==> src/rtl/extremum_pkg.sv <==
// Shared types and constants for the windowed min/max tracker.
package extremum_pkg;

   localparam int EXT_DATA_W = 8;   // sample width (only 8 supported)
   localparam int EXT_WINDOW = 8;   // default samples per window

   typedef enum logic [1:0] {
      IDLE  = 2'd0,
      ACCUM = 2'd1,
      DONE  = 2'd2
   } state_t;

   // Registered window result; values keep MSB at bit 0 like the ports.
   typedef struct packed {
      logic [0:EXT_DATA_W-1] max_val;
      logic [0:EXT_DATA_W-1] min_val;
      logic [7:0]            max_idx;
      logic [7:0]            min_idx;
   } result_t;

endpackage

==> src/rtl/eight_comparator_BCS.sv <==
// Unsigned 8-bit magnitude comparator, MSB at bit 0.
// e: a == b, l: a < b.
module eight_comparator_BCS (
   input  logic [0:7] a,
   input  logic [0:7] b,
   output logic       e,
   output logic       l
);

   // Scan from the MSB; the first differing bit decides the ordering.
   always_comb begin
      e = 1'b1;
      l = 1'b0;
      for (int i = 0; i < 8; i++) begin
         if (e && (a[i] != b[i])) begin
            l = b[i];
            e = 1'b0;
         end
      end
   end

endmodule

==> src/rtl/extremum_tracker.sv <==
// Tracks max/min value and index of a window of WINDOW unsigned samples.
module extremum_tracker
   import extremum_pkg::*;
#(
   parameter int WINDOW = EXT_WINDOW,
   parameter int DATA_W = EXT_DATA_W
) (
   input  logic              clk,
   input  logic              rst,
   input  logic              start,
   input  logic              in_valid,
   input  logic [0:DATA_W-1] in_data,
   output logic              in_ready,
   output logic              busy,
   output logic              done,
   output logic [0:DATA_W-1] max_val,
   output logic [0:DATA_W-1] min_val,
   output logic [7:0]        max_idx,
   output logic [7:0]        min_idx
);

   localparam logic [7:0] LAST = 8'(WINDOW - 1);

   state_t     state, state_n;
   logic [7:0] cnt;
   result_t    res;
   logic       max_e, max_l, min_e, min_l;
   logic       accept;

   // start always wins over a sample presented in the same cycle
   assign accept = (state == ACCUM) && in_valid && !start;

   eight_comparator_BCS u_cmp_max (.a(in_data), .b(res.max_val), .e(max_e), .l(max_l));
   eight_comparator_BCS u_cmp_min (.a(in_data), .b(res.min_val), .e(min_e), .l(min_l));

   // State register
   always_ff @(posedge clk or posedge rst) begin
      if (rst) state <= IDLE;
      else     state <= state_n;
   end

   // Next state and state-decoded status outputs
   always_comb begin
      state_n  = state;
      in_ready = 1'b0;
      busy     = 1'b0;
      done     = 1'b0;
      case (state)
         IDLE: begin
            if (start) state_n = ACCUM;
         end
         ACCUM: begin
            in_ready = 1'b1;
            busy     = 1'b1;
            if (accept && (cnt == LAST)) state_n = DONE;
         end
         DONE: begin
            done = 1'b1;
            if (start) state_n = ACCUM;
         end
         default: state_n = IDLE;
      endcase
   end

   // Sample counter and extremum registers; values survive a restart
   // until the first sample of the new window overwrites them.
   always_ff @(posedge clk or posedge rst) begin
      if (rst) begin
         cnt <= '0;
         res <= '0;
      end else if (start) begin
         cnt <= '0;
      end else if (accept) begin
         cnt <= cnt + 8'd1;
         if (cnt == 8'd0) begin
            res.max_val <= in_data;
            res.min_val <= in_data;
            res.max_idx <= 8'd0;
            res.min_idx <= 8'd0;
         end else begin
            // strictly greater / strictly less, so ties keep the earlier index
            if (!max_e && !max_l) begin
               res.max_val <= in_data;
               res.max_idx <= cnt;
            end
            // l already excludes equality; e is folded in for clarity
            if (min_l && !min_e) begin
               res.min_val <= in_data;
               res.min_idx <= cnt;
            end
         end
      end
   end

   assign max_val = res.max_val;
   assign min_val = res.min_val;
   assign max_idx = res.max_idx;
   assign min_idx = res.min_idx;

endmodule

==> config.mk <==
export PLATFORM = ihp-sg13g2
export DESIGN_NAME = extremum_tracker
export DESIGN_NICKNAME = d
export VERILOG_FILES = /design/src/rtl/extremum_pkg.sv /design/src/rtl/eight_comparator_BCS.sv /design/src/rtl/extremum_tracker.sv
export SDC_FILE = /design/constraint.sdc
export NUM_CORES = 1
export LEC_CHECK = 0
export BUFFER_PORTS_ARGS = -buffer_cell sg13g2_buf_2
export CAP_MARGIN = 20
export CELL_PAD_IN_SITES_DETAIL_PLACEMENT = 2
export CELL_PAD_IN_SITES_GLOBAL_PLACEMENT = 2
export CORE_MARGIN = 22
export CORE_UTILIZATION = 30
export DETAILED_ROUTE_END_ITERATION = 7
export PLACE_DENSITY_LB_ADDON = 0.1
export RECOVER_POWER = 25
export SYNTH_ARGS = -nofsm -noshare
export SYNTH_HDL_FRONTEND = slang
export SYNTH_SLANG_ARGS = --single-unit
export TNS_END_PERCENT = 5
==> constraint.sdc <==
create_clock -name clk -period 2.6 [get_ports clk]
set_clock_uncertainty 0.15 [all_clocks]
set_input_delay 0 -clock clk [delete_from_list [all_inputs] [get_ports clk]]
set_output_delay 0 -clock clk [all_outputs]
set_load 0.02 [all_outputs]
-- Yosys cells after proc, flatten, opt, wreduce, memory -nomap -nowiden
Index checks and enable logic that the tools add are counted.
- bitwise logic cells: 1
- mux-type cells: 44
- reductions and logical operators: 32
- $add $sub $neg: 1
- equality and inequality tests: 21
- operator list (cell ; number):
    $mux W8 ; 6
    $mux W1 ; 34
    $mux W32 ; 1
    $logic_and A1 B1 Y1 ; 19
    $ne A1 B1 Y1 ; 16
    $add A8 B1 Y8 const B ; 1
    $eq A8 B3 Y1 const B ; 1
    $logic_not A8 Y1 ; 1
    $reduce_and A3 Y1 ; 2
    $reduce_bool A2 Y1 ; 3
    $logic_not A1 Y1 ; 4
    $mux W2 ; 2
    $ne A2 B1 Y1 const B ; 2
    $pmux W2 S2 ; 1
    $eq A2 B1 Y1 const B ; 1
    $eq A2 B2 Y1 const B ; 1
    $logic_not A2 Y1 ; 1
    $reduce_and A2 Y1 ; 1
    $reduce_or A2 Y1 ; 1
    $not A1 Y1 ; 1
- flip-flop bits (word level): 42
- word-level logic and storage cells: 105

-- Logic depth before layout (Yosys ltp)
Gate-level depths: netlist (run 1).
- word-level depth: 20
- mapped depth: 8
- depth with buffers taken out: 6

-- Cells and area by module
A second synthesis (run 1) with hierarchy kept.
- cell total of the unflattened synthesis: 211
- area total of the unflattened synthesis: 3922.7 sq um
- by module, submodules not included (module ; times used ; cells each ; area each (sq um)):
    extremum_tracker ; 1 ; 149 ; 3324.0
    eight_comparator_BCS ; 2 ; 31 ; 299.4

-- Least setup slack after synthesis (run 1)
No wires, ideal clock.
- kind: reg-to-reg
- from: register max_val[2] (netlist name)
- to: register max_val[6] (netlist name)
- arrival: 1.177 ns
- data required time: 2.333 ns
- stages on the path, launching flop included: 9
- library setup time: 0.117 ns
- path slack: 1.155 ns
- period minus slack after synthesis: 1.445 ns
- path buffers: 2
- path through: dfrbpq_1 nor2b_1 nor4_1 o21ai_1 a21oi_2 nand3b_1 buf_8 buf_16 mux2_1
- longest elaborated chain between the ends: 17
- elaborated cells between the ends (all ways): 24
- those cells by class: 1 x eq/ne; 12 x mux; 11 x reduce/logical
- RTL lines (what ; line ; source):
    $ne A1 B1 Y1 ; eight_comparator_BCS.sv:15 ; if (e && (a[i] != b[i])) begin
    $logic_and A1 B1 Y1 ; eight_comparator_BCS.sv:15 ;
    $mux W1 ; eight_comparator_BCS.sv:15 ;
    $logic_and A1 B1 Y1 ; eight_comparator_BCS.sv:15 ;
    $mux W1 ; eight_comparator_BCS.sv:15 ;
    $logic_and A1 B1 Y1 ; eight_comparator_BCS.sv:15 ;
    $mux W1 ; eight_comparator_BCS.sv:15 ;
    $logic_and A1 B1 Y1 ; eight_comparator_BCS.sv:15 ;
    $mux W1 ; eight_comparator_BCS.sv:15 ;
    $logic_and A1 B1 Y1 ; eight_comparator_BCS.sv:15 ;
    $mux W1 ; eight_comparator_BCS.sv:15 ;
    $logic_and A1 B1 Y1 ; eight_comparator_BCS.sv:15 ;
    $mux W1 ; eight_comparator_BCS.sv:15 ;
    $logic_not A1 Y1 ; extremum_tracker.sv:82 ; if (!max_e && !max_l) begin
    $logic_and A1 B1 Y1 (*) ; extremum_tracker.sv:82 ;
    $reduce_bool A2 Y1 (no line) (*) ; -- ;
    $reduce_and A3 Y1 (no line) (*) ; -- ;
Mark *: on every way between the ends. The rest lies on a longest branch, timed or not.
A chain may end at the register's enable or synchronous reset.

-- Worst setup path after layout (run 1)
- from: register cnt[5]
- to: register min_val[1] (netlist name)
- longest elaborated chain between the ends: 3
- elaborated cells between the ends (all ways): 4
- those cells by class: 1 x mux; 3 x reduce/logical
- RTL lines (what ; line ; source):
    start, declared ; extremum_tracker.sv:25 ; logic [7:0] cnt;
    start signal, assigned ; extremum_tracker.sv:74 ; cnt <= cnt + 8'd1;
    $logic_not A8 Y1 (*) ; extremum_tracker.sv:75 ; if (cnt == 8'd0) begin
    $reduce_bool A2 Y1 (no line) ; -- ;
    $reduce_and A3 Y1 (no line) ; -- ;
Marks and branches as above.

==> flow_metrics.py, run 1 <==
metrics = {
    "synth": {
        "synthCells": 191,
        "ys_seq_area_share_pct": 55.43,
        "synth.top_cell.area_share_pct": 55.43,
        "synth_area_per_cell_um2": 19.44,
        "synth_area_um2": 3712,
        "synth-main-ff-cell": "dfrbpq_1",
        "synth.distinct_cells": 28,
        "synth-warning-count": 1,
        "yosys.area.top_type": "dfrbpq_1",
        "syn-num-nets": 203,
        "ys_top_cells_by_area": "dfrbpq_1 55%, mux2_1 11%, o21ai_1 6.4%",
        "synth.ff_latch_count": 42,
    },
    "hold_path": {
        "min_path_cells": 2,
        "hold_class": "flop to flop",
        "worstHoldEndpoint": "max_idx[6]$_DFFE_PP0P_",
        "min-delay-start": "max_idx[6]$_DFFE_PP0P_",
    },
    "power_and_ir_drop": {
        "switching_share_pct": 24.56,
        "powerDensity_nw_per_um2": 411.7,
        "p_int_mw": 1.372,
        "comb_power_share_pct": 23.7,
        "p_clk_share_pct": 15.9,
        "leakagePower_nw": 499.1,
        "ir_worst_vdd_mv": 4.204,
        "power_frac_seq_pct": 60.4,
        "p_sw_uw": 446.8,
    },
    "sta": {
        "fin_crit_sh_pct": 72.04,
        "max_freq_mhz": 533.9,
        "setup_viol": 0,
        "final.min_clock_period_ns": 1.873,
        "rsz0062_at_grt": "no",
        "drv_fanout": 0,
        "hold_violations": 0,
        "slew_violations": 0,
        "worstMarginPinSlew_ns": 0.3474,
        "setup_tns_ns": 0,
        "holdWs_ns": 0.1552,
        "slew_headroom_pct": 86.14,
    },
    "setup_path": {
        "r2r_end": "min_val[1]$_DFFE_PP0P_",
        "r2r_cells": 7,
        "path_class": "flop to flop",
        "cp_data_required_time_ns": 2.57,
        "arrival_ns": 1.84,
        "crit_chain": "nor4_1 -> nand2b_1 -> nor4_2 -> nor3_1 -> a21oi_2 -> buf_1 -> mux2_1",
        "critPathMaxStageDelay_ns": 0.31,
        "endpoint_kind": "flop",
        "cp_slowest_cell": "buf_1",
        "critPathLaunchType": "flop",
        "path_max_fanout": 8,
        "ff2ff_setup_slack_ns": 0.73,
        "reg2reg_from": "cnt[5]$_DFFE_PP0P_",
    },
    "cts": {
        "cts-buffers-inserted": 9,
        "cts_tree": "built",
        "clk_pin_slew_ns": 0.04,
        "htree_levels": 3,
        "cts_max_path_buffers": 2,
        "clock-sinks": 42,
        "post-cts-setup-buffers": 0,
        "cts_root_buffer": "buf_4",
        "cts_resized": 0,
        "clock_latency_ns": 0.23,
    },
    "layout": {
        "area_growth_pct": 19.01,
        "antenna_cells": 0,
        "nets": 277,
        "layout-drive-gt1-share_pct": 15.24,
    },
    "run_status": {
        "outcome": "finished, final reports clean",
    },
    "routing": {
        "num_vias": 1575,
        "drtIter0Drc": 62,
        "metal3_length_mm": 3.311,
        "drc": 0,
        "routedWlPerCell_um": 29.64,
        "wirelength_mm": 7.974,
        "detail-route-antenna-nets": 0,
        "drt-pass1-iter-count": 4,
        "dr_wl_metal4_um": 10,
        "wl_metal2_mm": 4.651,
        "highest_layer": "Metal4",
        "via_per_inst": 5.855,
    },
    "die": {
        "rows": 29,
        "die_y_um": 155.2,
        "dieArea_um2": 24100,
        "design.core.area_um2": 12150,
        "nWellTaps": 0,
        "chipWidth_um": 155.2,
        "initial_core_util_pct": 30.54,
        "io_pins": 47,
    },
    "global_routing": {
        "grt_pass1_vias": 1796,
        "grt_pass1_wl_mm": 12.26,
        "grt_max_degree": 9,
        "antenna_found_initial": 0,
        "track_usage_pct": 4.670,
        "grt-ovfl-total": 0,
    },
    "place": {
        "portBuffers": 46,
        "hpwlAfterDp_mm": 6.194,
        "gp_congestion": 0.4818,
    },
    "flow_run": {
        "cap_violations": 0,
    },
}
-- per-stage QoR --
step	power (mW)	setup WS, ns	cell area (um^2)	utilization (%)	std cells
2_1_floorplan	1.409	1.155	3712	-	191
3_5_place_dp	1.554	0.6865	4101	33.74	242
4_1_cts	1.858	0.6669	4460	36.69	269
3_3_place_gp	1.555	0.6996	4101	33.74	242
6_report	1.819	0.7271	4418	36.35	269
5_1_grt	1.912	0.5316	4418	36.35	269
-- power by group through the flow --
stage / logic (mW) / clock network [mW] / registers (mW)
floorplan: 0.247 / 0 / 1.16
global placement: 0.438 / 0 / 1.12
detailed placement: 0.437 / 0 / 1.12
CTS: 0.453 / 0.299 / 1.11
global route: 0.473 / 0.324 / 1.11
finish: 0.431 / 0.289 / 1.10
-- flip-flops by register name (all words and copies together), names as in the netlist --
signal   cells
cnt          8
max_idx      8
max_val      8
min_idx      8
min_val      8
state        2
-- how the worst max path moves through the flow --
| stage | to | startpoint | slack, ns | depth (start not counted) |
|---|---|---|---|---|
| 2_1_floorplan | max_val[6]$_DFFE_PP0P_ | max_val[2]$_DFFE_PP0P_ | 1.16 | 8 |
| 6_report | min_val[1]$_DFFE_PP0P_ | cnt[5]$_DFFE_PP0P_ | 0.73 | 7 |
| 5_1_grt | min_val[1]$_DFFE_PP0P_ | cnt[4]$_DFFE_PP0P_ | 0.53 | 7 |
| 4_1_cts | min_val[1]$_DFFE_PP0P_ | cnt[5]$_DFFE_PP0P_ | 0.67 | 7 |
| 3_5_place_dp | min_val[1]$_DFFE_PP0P_ | cnt[4]$_DFFE_PP0P_ | 0.69 | 7 |
| 3_3_place_gp | min_val[1]$_DFFE_PP0P_ | cnt[4]$_DFFE_PP0P_ | 0.70 | 7 |
-- cells in the final DEF (no fill, tap or decap) --
| cell type | instances |
|---|---|
| dfrbpq_1 | 42 |
| buf_1 | 32 |
| o21ai_1 | 26 |
| buf_2 | 25 |
| inv_1 | 23 |
| mux2_1 | 23 |
| nor2b_1 | 13 |
| dlygate4sd3_1 | 12 |
| nand2b_1 | 11 |
| nor2_1 | 11 |
| buf_4 | 9 |
| xor2_1 | 6 |
| nor3_1 | 5 |
| a221oi_1 | 4 |
| nand2_1 | 4 |
| a21oi_1 | 3 |
| nor4_1 | 3 |
| nand3_1 | 3 |
| nand3b_1 | 2 |
| nand2b_2 | 2 |
| a21oi_2 | 2 |
| xnor2_1 | 2 |
| nor4_2 | 1 |
| nor2_2 | 1 |
| or3_2 | 1 |
| and2_1 | 1 |
| a21o_1 | 1 |
| nand4_1 | 1 |
-- layout make-up --
class	count	area, um^2
clock buffers	9	130.6
clock inverters	6	32.66
fillers	822	7737
inverters	17	92.53
multi-input cells	126	1450
flip-flops and latches	42	2058
repair buffers	69	655.0
-- per-layer routing --
| layer | track usage (%) | up-vias |
|---|---|---|
| Metal1 | - | 840 |
| Metal2 | 12.15 | 731 |
| Metal3 | 7.139 | 4 |
| Metal4 | 0 | 0 |
| Metal5 | 0 | - |
-- synthesized netlist by cell type, drive strengths merged, types with 2 or more instances --
master   n
dfrbpq  42
o21ai   26
mux2    23
inv     17
nand2b  13
nor2b   13
nor2    12
buf      6
xor2     6
a21oi    5
nor3     5
a221oi   4
nand2    4
nor4     4
nand3    3
nand3b   2
xnor2    2
-- what timing repair did --
| item | CTS | global route |
|---|---|---|
| hold buffers | 12 | 0 |
| setup endpoints to repair | 0 | 0 |
| endpoints found under the hold margin | 32 | 0 |
-- worst max-delay path: cells and delay by family, from the launching register on --
| kind | cells | cell delay (ns) |
|---|---|---|
| simple gates | 4 | 0.61 |
| flops | 1 | 0.23 |
| mux | 1 | 0.22 |
| compound gates | 1 | 0.23 |
| buf+inv | 1 | 0.31 |
-- cells by family after synthesis --
family,after synthesis,share of synthesized area [%]
flip-flops,42,55.43
buffers and inverters,23,5.523
AND/OR/NAND/NOR,59,14.91
multiplexers,23,11.24
XOR/XNOR,8,3.128
AO/OA/AOI/OAI,36,9.775
Power figures use the tool's default switching activity.
==> run 2, diff against run 1 <==
==> constraint.sdc (replaced) <==
create_clock -name clk -period 1.6 [get_ports clk]
set_clock_uncertainty 0.15 [all_clocks]
set_input_delay 0 -clock clk [delete_from_list [all_inputs] [get_ports clk]]
set_output_delay 0 -clock clk [all_outputs]
set_load 0.02 [all_outputs]
==> run 2 against run 1 <==
Net effect:
- the run now ends with negative hold slack unresolved
- combinational power grew 74%
- die area stayed put
- sequential share of layout area fell by 1.3 points
- sequential cell count did not move
- clock-buffer cell count did not move
- cell area up 2.8%
- register-to-register slack lost 0.60 ns
- first-iteration DRC count is 26% lower
- critical path type unchanged
- largest cell class unchanged
- largest power group unchanged
==> flow_metrics.py, run 2 (synthesis results as in run 1) <==
metrics = {
    "global_routing": {
        "grt-ovfl-total": 0,
        "track_usage_pct": 4.807,
        "grt_max_degree": 9,
        "grt_pass1_vias": 1863,
        "antenna_found_initial": 0,
        "grt_pass1_wl_mm": 12.62,
    },
    "die": {
        "dieArea_um2": 24100,
        "io_pins": 47,
        "chipWidth_um": 155.2,
        "die_y_um": 155.2,
        "design.core.area_um2": 12150,
        "rows": 29,
        "initial_core_util_pct": 30.54,
        "nWellTaps": 0,
    },
    "routing": {
        "drtIter0Drc": 46,
        "drc": 0,
        "wirelength_mm": 8.116,
        "via_per_inst": 5.777,
        "drt-pass1-iter-count": 4,
        "detail-route-antenna-nets": 0,
        "routedWlPerCell_um": 29.19,
        "num_vias": 1606,
    },
    "sta": {
        "setup_tns_ns": 0,
        "max_freq_mhz": 679.7,
        "slew_headroom_pct": 89.71,
        "rsz0062_at_grt": "no",
        "fin_crit_sh_pct": 91.95,
        "slew_violations": 0,
        "worstMarginPinSlew_ns": 0.2580,
        "hold_violations": 6,
        "drv_fanout": 0,
        "holdWs_ns": -0.007242,
        "final.min_clock_period_ns": 1.471,
        "setup_viol": 0,
    },
    "layout": {
        "fillCellCount": 825,
        "antenna_cells": 0,
        "nets": 286,
        "regArea_um2": 2058,
        "multi_input_area_um2": 1450,
        "final_cell_mix": "46 x buf_2, 42 x dfrbpq_1, 26 x o21ai_1",
        "layout-drive-gt1-share_pct": 23.38,
        "area_growth_pct": 22.39,
        "utilization_pct": 37.38,
        "mostFrequentLayoutCell": "buf_2",
    },
    "power_and_ir_drop": {
        "p_clk_share_pct": 15.9,
        "ir_worst_vdd_mv": 4.032,
        "leakagePower_nw": 491.7,
        "power_frac_seq_pct": 59.3,
        "total_power_mw": 3.014,
        "comb_power_share_pct": 24.9,
        "switching_share_pct": 24.65,
        "p_sw_uw": 742.8,
        "p_int_mw": 2.271,
        "powerDensity_nw_per_um2": 663.4,
    },
    "cts": {
        "cts_tree": "built",
        "cts-buffers-inserted": 9,
        "clock-sinks": 42,
        "clk_pin_slew_ns": 0.05,
        "cts_root_buffer": "buf_4",
        "clock_latency_ns": 0.24,
        "cts_max_path_buffers": 2,
        "htree_levels": 3,
    },
    "hold_path": {
        "hold_class": "input pin to async pin",
    },
    "setup_path": {
        "path_max_fanout": 4,
        "critPathLaunchType": "flop",
        "critPathMaxStageDelay_ns": 0.21,
        "cp_slowest_cell": "dfrbpq_1",
        "endpoint_kind": "flop",
        "crit_chain": "nor2b_1 -> a221oi_1 -> a221oi_1 -> o21ai_1 -> a21oi_2 -> buf_1 -> mux2_1",
        "path_class": "flop to flop",
        "cp_data_required_time_ns": 1.57,
        "path_delay_family": "compound AO/OA/AOI/OAI gates",
        "path_buf_inv": 1,
        "arrival_ns": 1.44,
        "critPathMostFrequentCell": "a221oi_1",
    },
    "place": {
        "portBuffers": 46,
        "hpwlAfterDp_mm": 6.380,
        "gp_congestion": 0.4838,
    },
    "flow_run": {
        "cap_violations": 0,
    },
    "run_status": {
        "outcome": "finished with violations",
        "failed_checks": "negative hold slack",
    },
}
[run 2: cell types whose count changed in the layout (fill, tap and decap cells not counted)]
cell and delta:
buf_4 +1, buf_2 +21, buf_1 -13, buf_8 +2, dlygate4sd3_1 -2
[run 2: power by group through the flow]
| stage | combinational [mW] | clock, mW | sequential, mW |
|---|---|---|---|
| finish | 0.750 | 0.478 | 1.79 |
| global placement | 0.752 | 0 | 1.81 |
| global route | 0.821 | 0.536 | 1.81 |
| detailed placement | 0.751 | 0 | 1.81 |
| floorplan | 0.402 | 0 | 1.89 |
| CTS | 0.769 | 0.495 | 1.79 |
[run 2: metal layers]
metal	GRT usage, %	wire, um
Metal3	7.474	3531
Metal5	0	0
Metal2	12.34	4572
Metal4	0	12
[run 2: stage by stage]
step           worst slack, ns  instances  cell area, um^2
2_1_floorplan           0.1552        191             3712
3_3_place_gp            0.1104        251             4222
3_5_place_dp           0.07778        251             4222
4_1_cts                0.05499        276             4549
5_1_grt                0.02202        278             4543
6_report                0.1288        278             4543
[run 2: cell type report]
type | count | area share, %
Sequential cell | 42 | 45.29
Clock inverter | 6 | 0.7188
Timing Repair Buffer | 78 | 17.17
Multi-Input combinational cell | 126 | 31.91
Clock buffer | 9 | 2.875
Inverter | 17 | 2.037
[run 2: worst paths after layout]
| kind | from | end | slack [ns] | depth (start not counted) |
|---|---|---|---|---|
| worst max-delay path | min_val[4]$_DFFE_PP0P_ | min_val[1]$_DFFE_PP0P_ | 0.13 | 7 |
| worst min-delay path | rst | max_val[6]$_DFFE_PP0P_ | -0.007 | 2 |
| worst max register to register | min_val[4]$_DFFE_PP0P_ | min_val[1]$_DFFE_PP0P_ | 0.13 | 7 |
| worst min register to register | max_idx[4]$_DFFE_PP0P_ | max_idx[4]$_DFFE_PP0P_ | 0.16 | 2 |
| max in group asynchronous | rst | max_idx[1]$_DFFE_PP0P_ | 0.75 | 4 |
| min in group clk | start | cnt[3]$_DFFE_PP0P_ | 0.14 | 3 |
[run 2: what timing repair did]
item                       in CTS  in global routing
hold buffers                   10                  0
hold endpoints to repair       26                  0
resized for setup               0                  0
setup endpoints to repair       0                  9
setup buffers                   0                  2
==> run 3, diff against run 2 <==
--- a/config.mk
+++ b/config.mk
@@ -10,7 +10,7 @@
 export CELL_PAD_IN_SITES_DETAIL_PLACEMENT = 2
 export CELL_PAD_IN_SITES_GLOBAL_PLACEMENT = 2
 export CORE_MARGIN = 22
-export CORE_UTILIZATION = 30
+export CORE_UTILIZATION = 33
 export DETAILED_ROUTE_END_ITERATION = 7
 export PLACE_DENSITY_LB_ADDON = 0.1
 export RECOVER_POWER = 25
==> run 3 against run 2 <==
Net effect:
- cell count is 1.1% lower
- clock-buffer cell count unchanged
- sequential power about the same
- the flow now finishes without violations
- die area decreased by 6.6%
- highest routed layer unchanged
==> flow_metrics.py, run 3 (synthesis results as in run 1) <==
metrics = {
    "layout": {
        "final_cell_mix": "41 x dfrbpq_1, 35 x buf_1, 26 x o21ai_1",
        "antenna_cells": 0,
        "layout-drive-gt1-share_pct": 17.45,
        "utilization_pct": 42.04,
        "regArea_um2": 2059,
        "multi_input_area_um2": 1468,
        "mostFrequentLayoutCell": "dfrbpq_1",
        "area_growth_pct": 22.04,
        "nets": 283,
        "fillCellCount": 709,
    },
    "cts": {
        "cts_root_buffer": "buf_4",
        "cts-buffers-inserted": 9,
        "cts_max_path_buffers": 2,
        "cts_tree": "built",
        "clk_pin_slew_ns": 0.05,
        "clock-sinks": 42,
        "htree_levels": 3,
        "clock_latency_ns": 0.23,
    },
    "setup_path": {
        "path_buf_inv": 1,
        "critPathLaunchType": "flop",
        "path_class": "flop to flop",
        "cp_slowest_cell": "nor4_2",
        "ff2ff_setup_slack_ns": 0.11,
        "path_delay_family": "simple AND/OR/NAND/NOR gates",
        "crit_chain": "nor4_2 -> nand2b_1 -> nor4_2 -> nor3_1 -> a21oi_2 -> buf_8 -> mux2_1",
        "endpoint_kind": "flop",
        "arrival_ns": 1.45,
        "critPathMostFrequentCell": "nor4_2",
        "critPathMaxStageDelay_ns": 0.23,
        "cp_data_required_time_ns": 1.56,
        "path_max_fanout": 8,
    },
    "power_and_ir_drop": {
        "powerDensity_nw_per_um2": 663.0,
        "leakagePower_nw": 408.4,
        "ir_worst_vdd_mv": 7.015,
    },
    "hold_path": {
        "hold_class": "flop to flop",
    },
    "routing": {
        "detail-route-antenna-nets": 0,
        "highest_layer": "Metal4",
        "drt-pass1-iter-count": 2,
        "dr_wl_metal4_um": 9,
        "via_per_inst": 5.916,
        "wirelength_mm": 8.343,
        "drc": 0,
        "num_vias": 1627,
        "routedWlPerCell_um": 30.34,
        "wl_metal2_mm": 5.038,
        "drtIter0Drc": 82,
        "metal3_length_mm": 3.295,
    },
    "global_routing": {
        "antenna_found_initial": 0,
        "track_usage_pct": 5.338,
        "grt-ovfl-total": 0,
        "grt_max_degree": 9,
        "grt_pass1_wl_mm": 12.95,
        "grt_pass1_vias": 1862,
    },
    "run_status": {
        "outcome": "finished, final reports clean",
    },
    "die": {
        "initial_core_util_pct": 34.44,
        "nWellTaps": 0,
        "die_y_um": 150.1,
        "chipWidth_um": 150.1,
        "rows": 27,
        "io_pins": 47,
        "design.core.area_um2": 10780,
        "dieArea_um2": 22520,
    },
    "place": {
        "gp_congestion": 0.4986,
        "hpwlAfterDp_mm": 6.434,
        "portBuffers": 46,
    },
    "sta": {
        "drv_fanout": 0,
        "worstMarginPinSlew_ns": 0.2690,
        "final.min_clock_period_ns": 1.494,
        "slew_violations": 0,
        "slew_headroom_pct": 89.27,
        "fin_crit_sh_pct": 93.37,
        "setup_tns_ns": 0,
        "max_freq_mhz": 669.4,
        "hold_violations": 0,
        "setup_viol": 0,
        "rsz0062_at_grt": "yes",
    },
    "flow_run": {
        "cap_violations": 0,
    },
}
run 3: cell count changes in the layout (fill, tap and decap cells not counted), sizes merged:
cell	previous run	this run
buf	77	72
dlygate4sd3	10	12
run 3: layer usage:
| metal | vias up | GRT usage, % |
|---|---|---|
| Metal5 | - | 0 |
| Metal4 | 0 | 0 |
| Metal3 | 4 | 7.365 |
| Metal2 | 774 | 14.96 |
| Metal1 | 849 | - |
run 3: worst paths after layout:
kind,from,cells past startpoint,endpoint
worst max-delay path,cnt[7]$_DFFE_PP0P_,7,min_idx[6]$_DFFE_PP0P_
worst min-delay path,max_idx[4]$_DFFE_PP0P_,2,max_idx[4]$_DFFE_PP0P_
worst max register to register,cnt[7]$_DFFE_PP0P_,7,min_idx[6]$_DFFE_PP0P_
worst min register to register,max_idx[4]$_DFFE_PP0P_,2,max_idx[4]$_DFFE_PP0P_
max in group asynchronous,rst,5,min_val[5]$_DFFE_PP0P_
min in group asynchronous,rst,3,max_idx[3]$_DFFE_PP0P_
run 3: layout make-up:
cell class / instances / area share [%]
Clock buffer: 9 / 2.883
Multi-Input combinational cell: 126 / 32.40
Clock inverter: 6 / 0.7209
Inverter: 17 / 2.042
Timing Repair Buffer: 75 / 16.50
Sequential cell: 42 / 45.45
run 3: per-stage QoR:
stage	worst slack (ns)	area (um^2)	total power, mW	hold WS (ns)	instances
after floorplan	0.1552	3712	2.289	-0.03793	191
after global placement	0.1126	4177	2.533	0.007372	247
after detailed placement	0.07224	4177	2.552	0.01140	247
after CTS	0.04892	4552	3.052	0.1664	275
after global routing	-0.007194	4531	3.152	0.1834	275
final	0.1061	4531	3.004	0.1605	275
run 3: what timing repair did:
item,in CTS,in global routing
resized for setup,0,6
endpoints found under the hold margin,29,0
setup buffers,0,1
endpoints found under the setup margin,0,15
hold buffers,13,0
run 3: power breakdown:
part | internal, mW | switching, mW
clock network | 0.218 | 0.254
logic | 0.361 | 0.380
registers | 1.68 | 0.115
run 3: worst min-delay path: stages (launching register included):
cell and delay [ns]:
dfrbpq_1 0.19, inv_1 0.04, o21ai_1 0.06
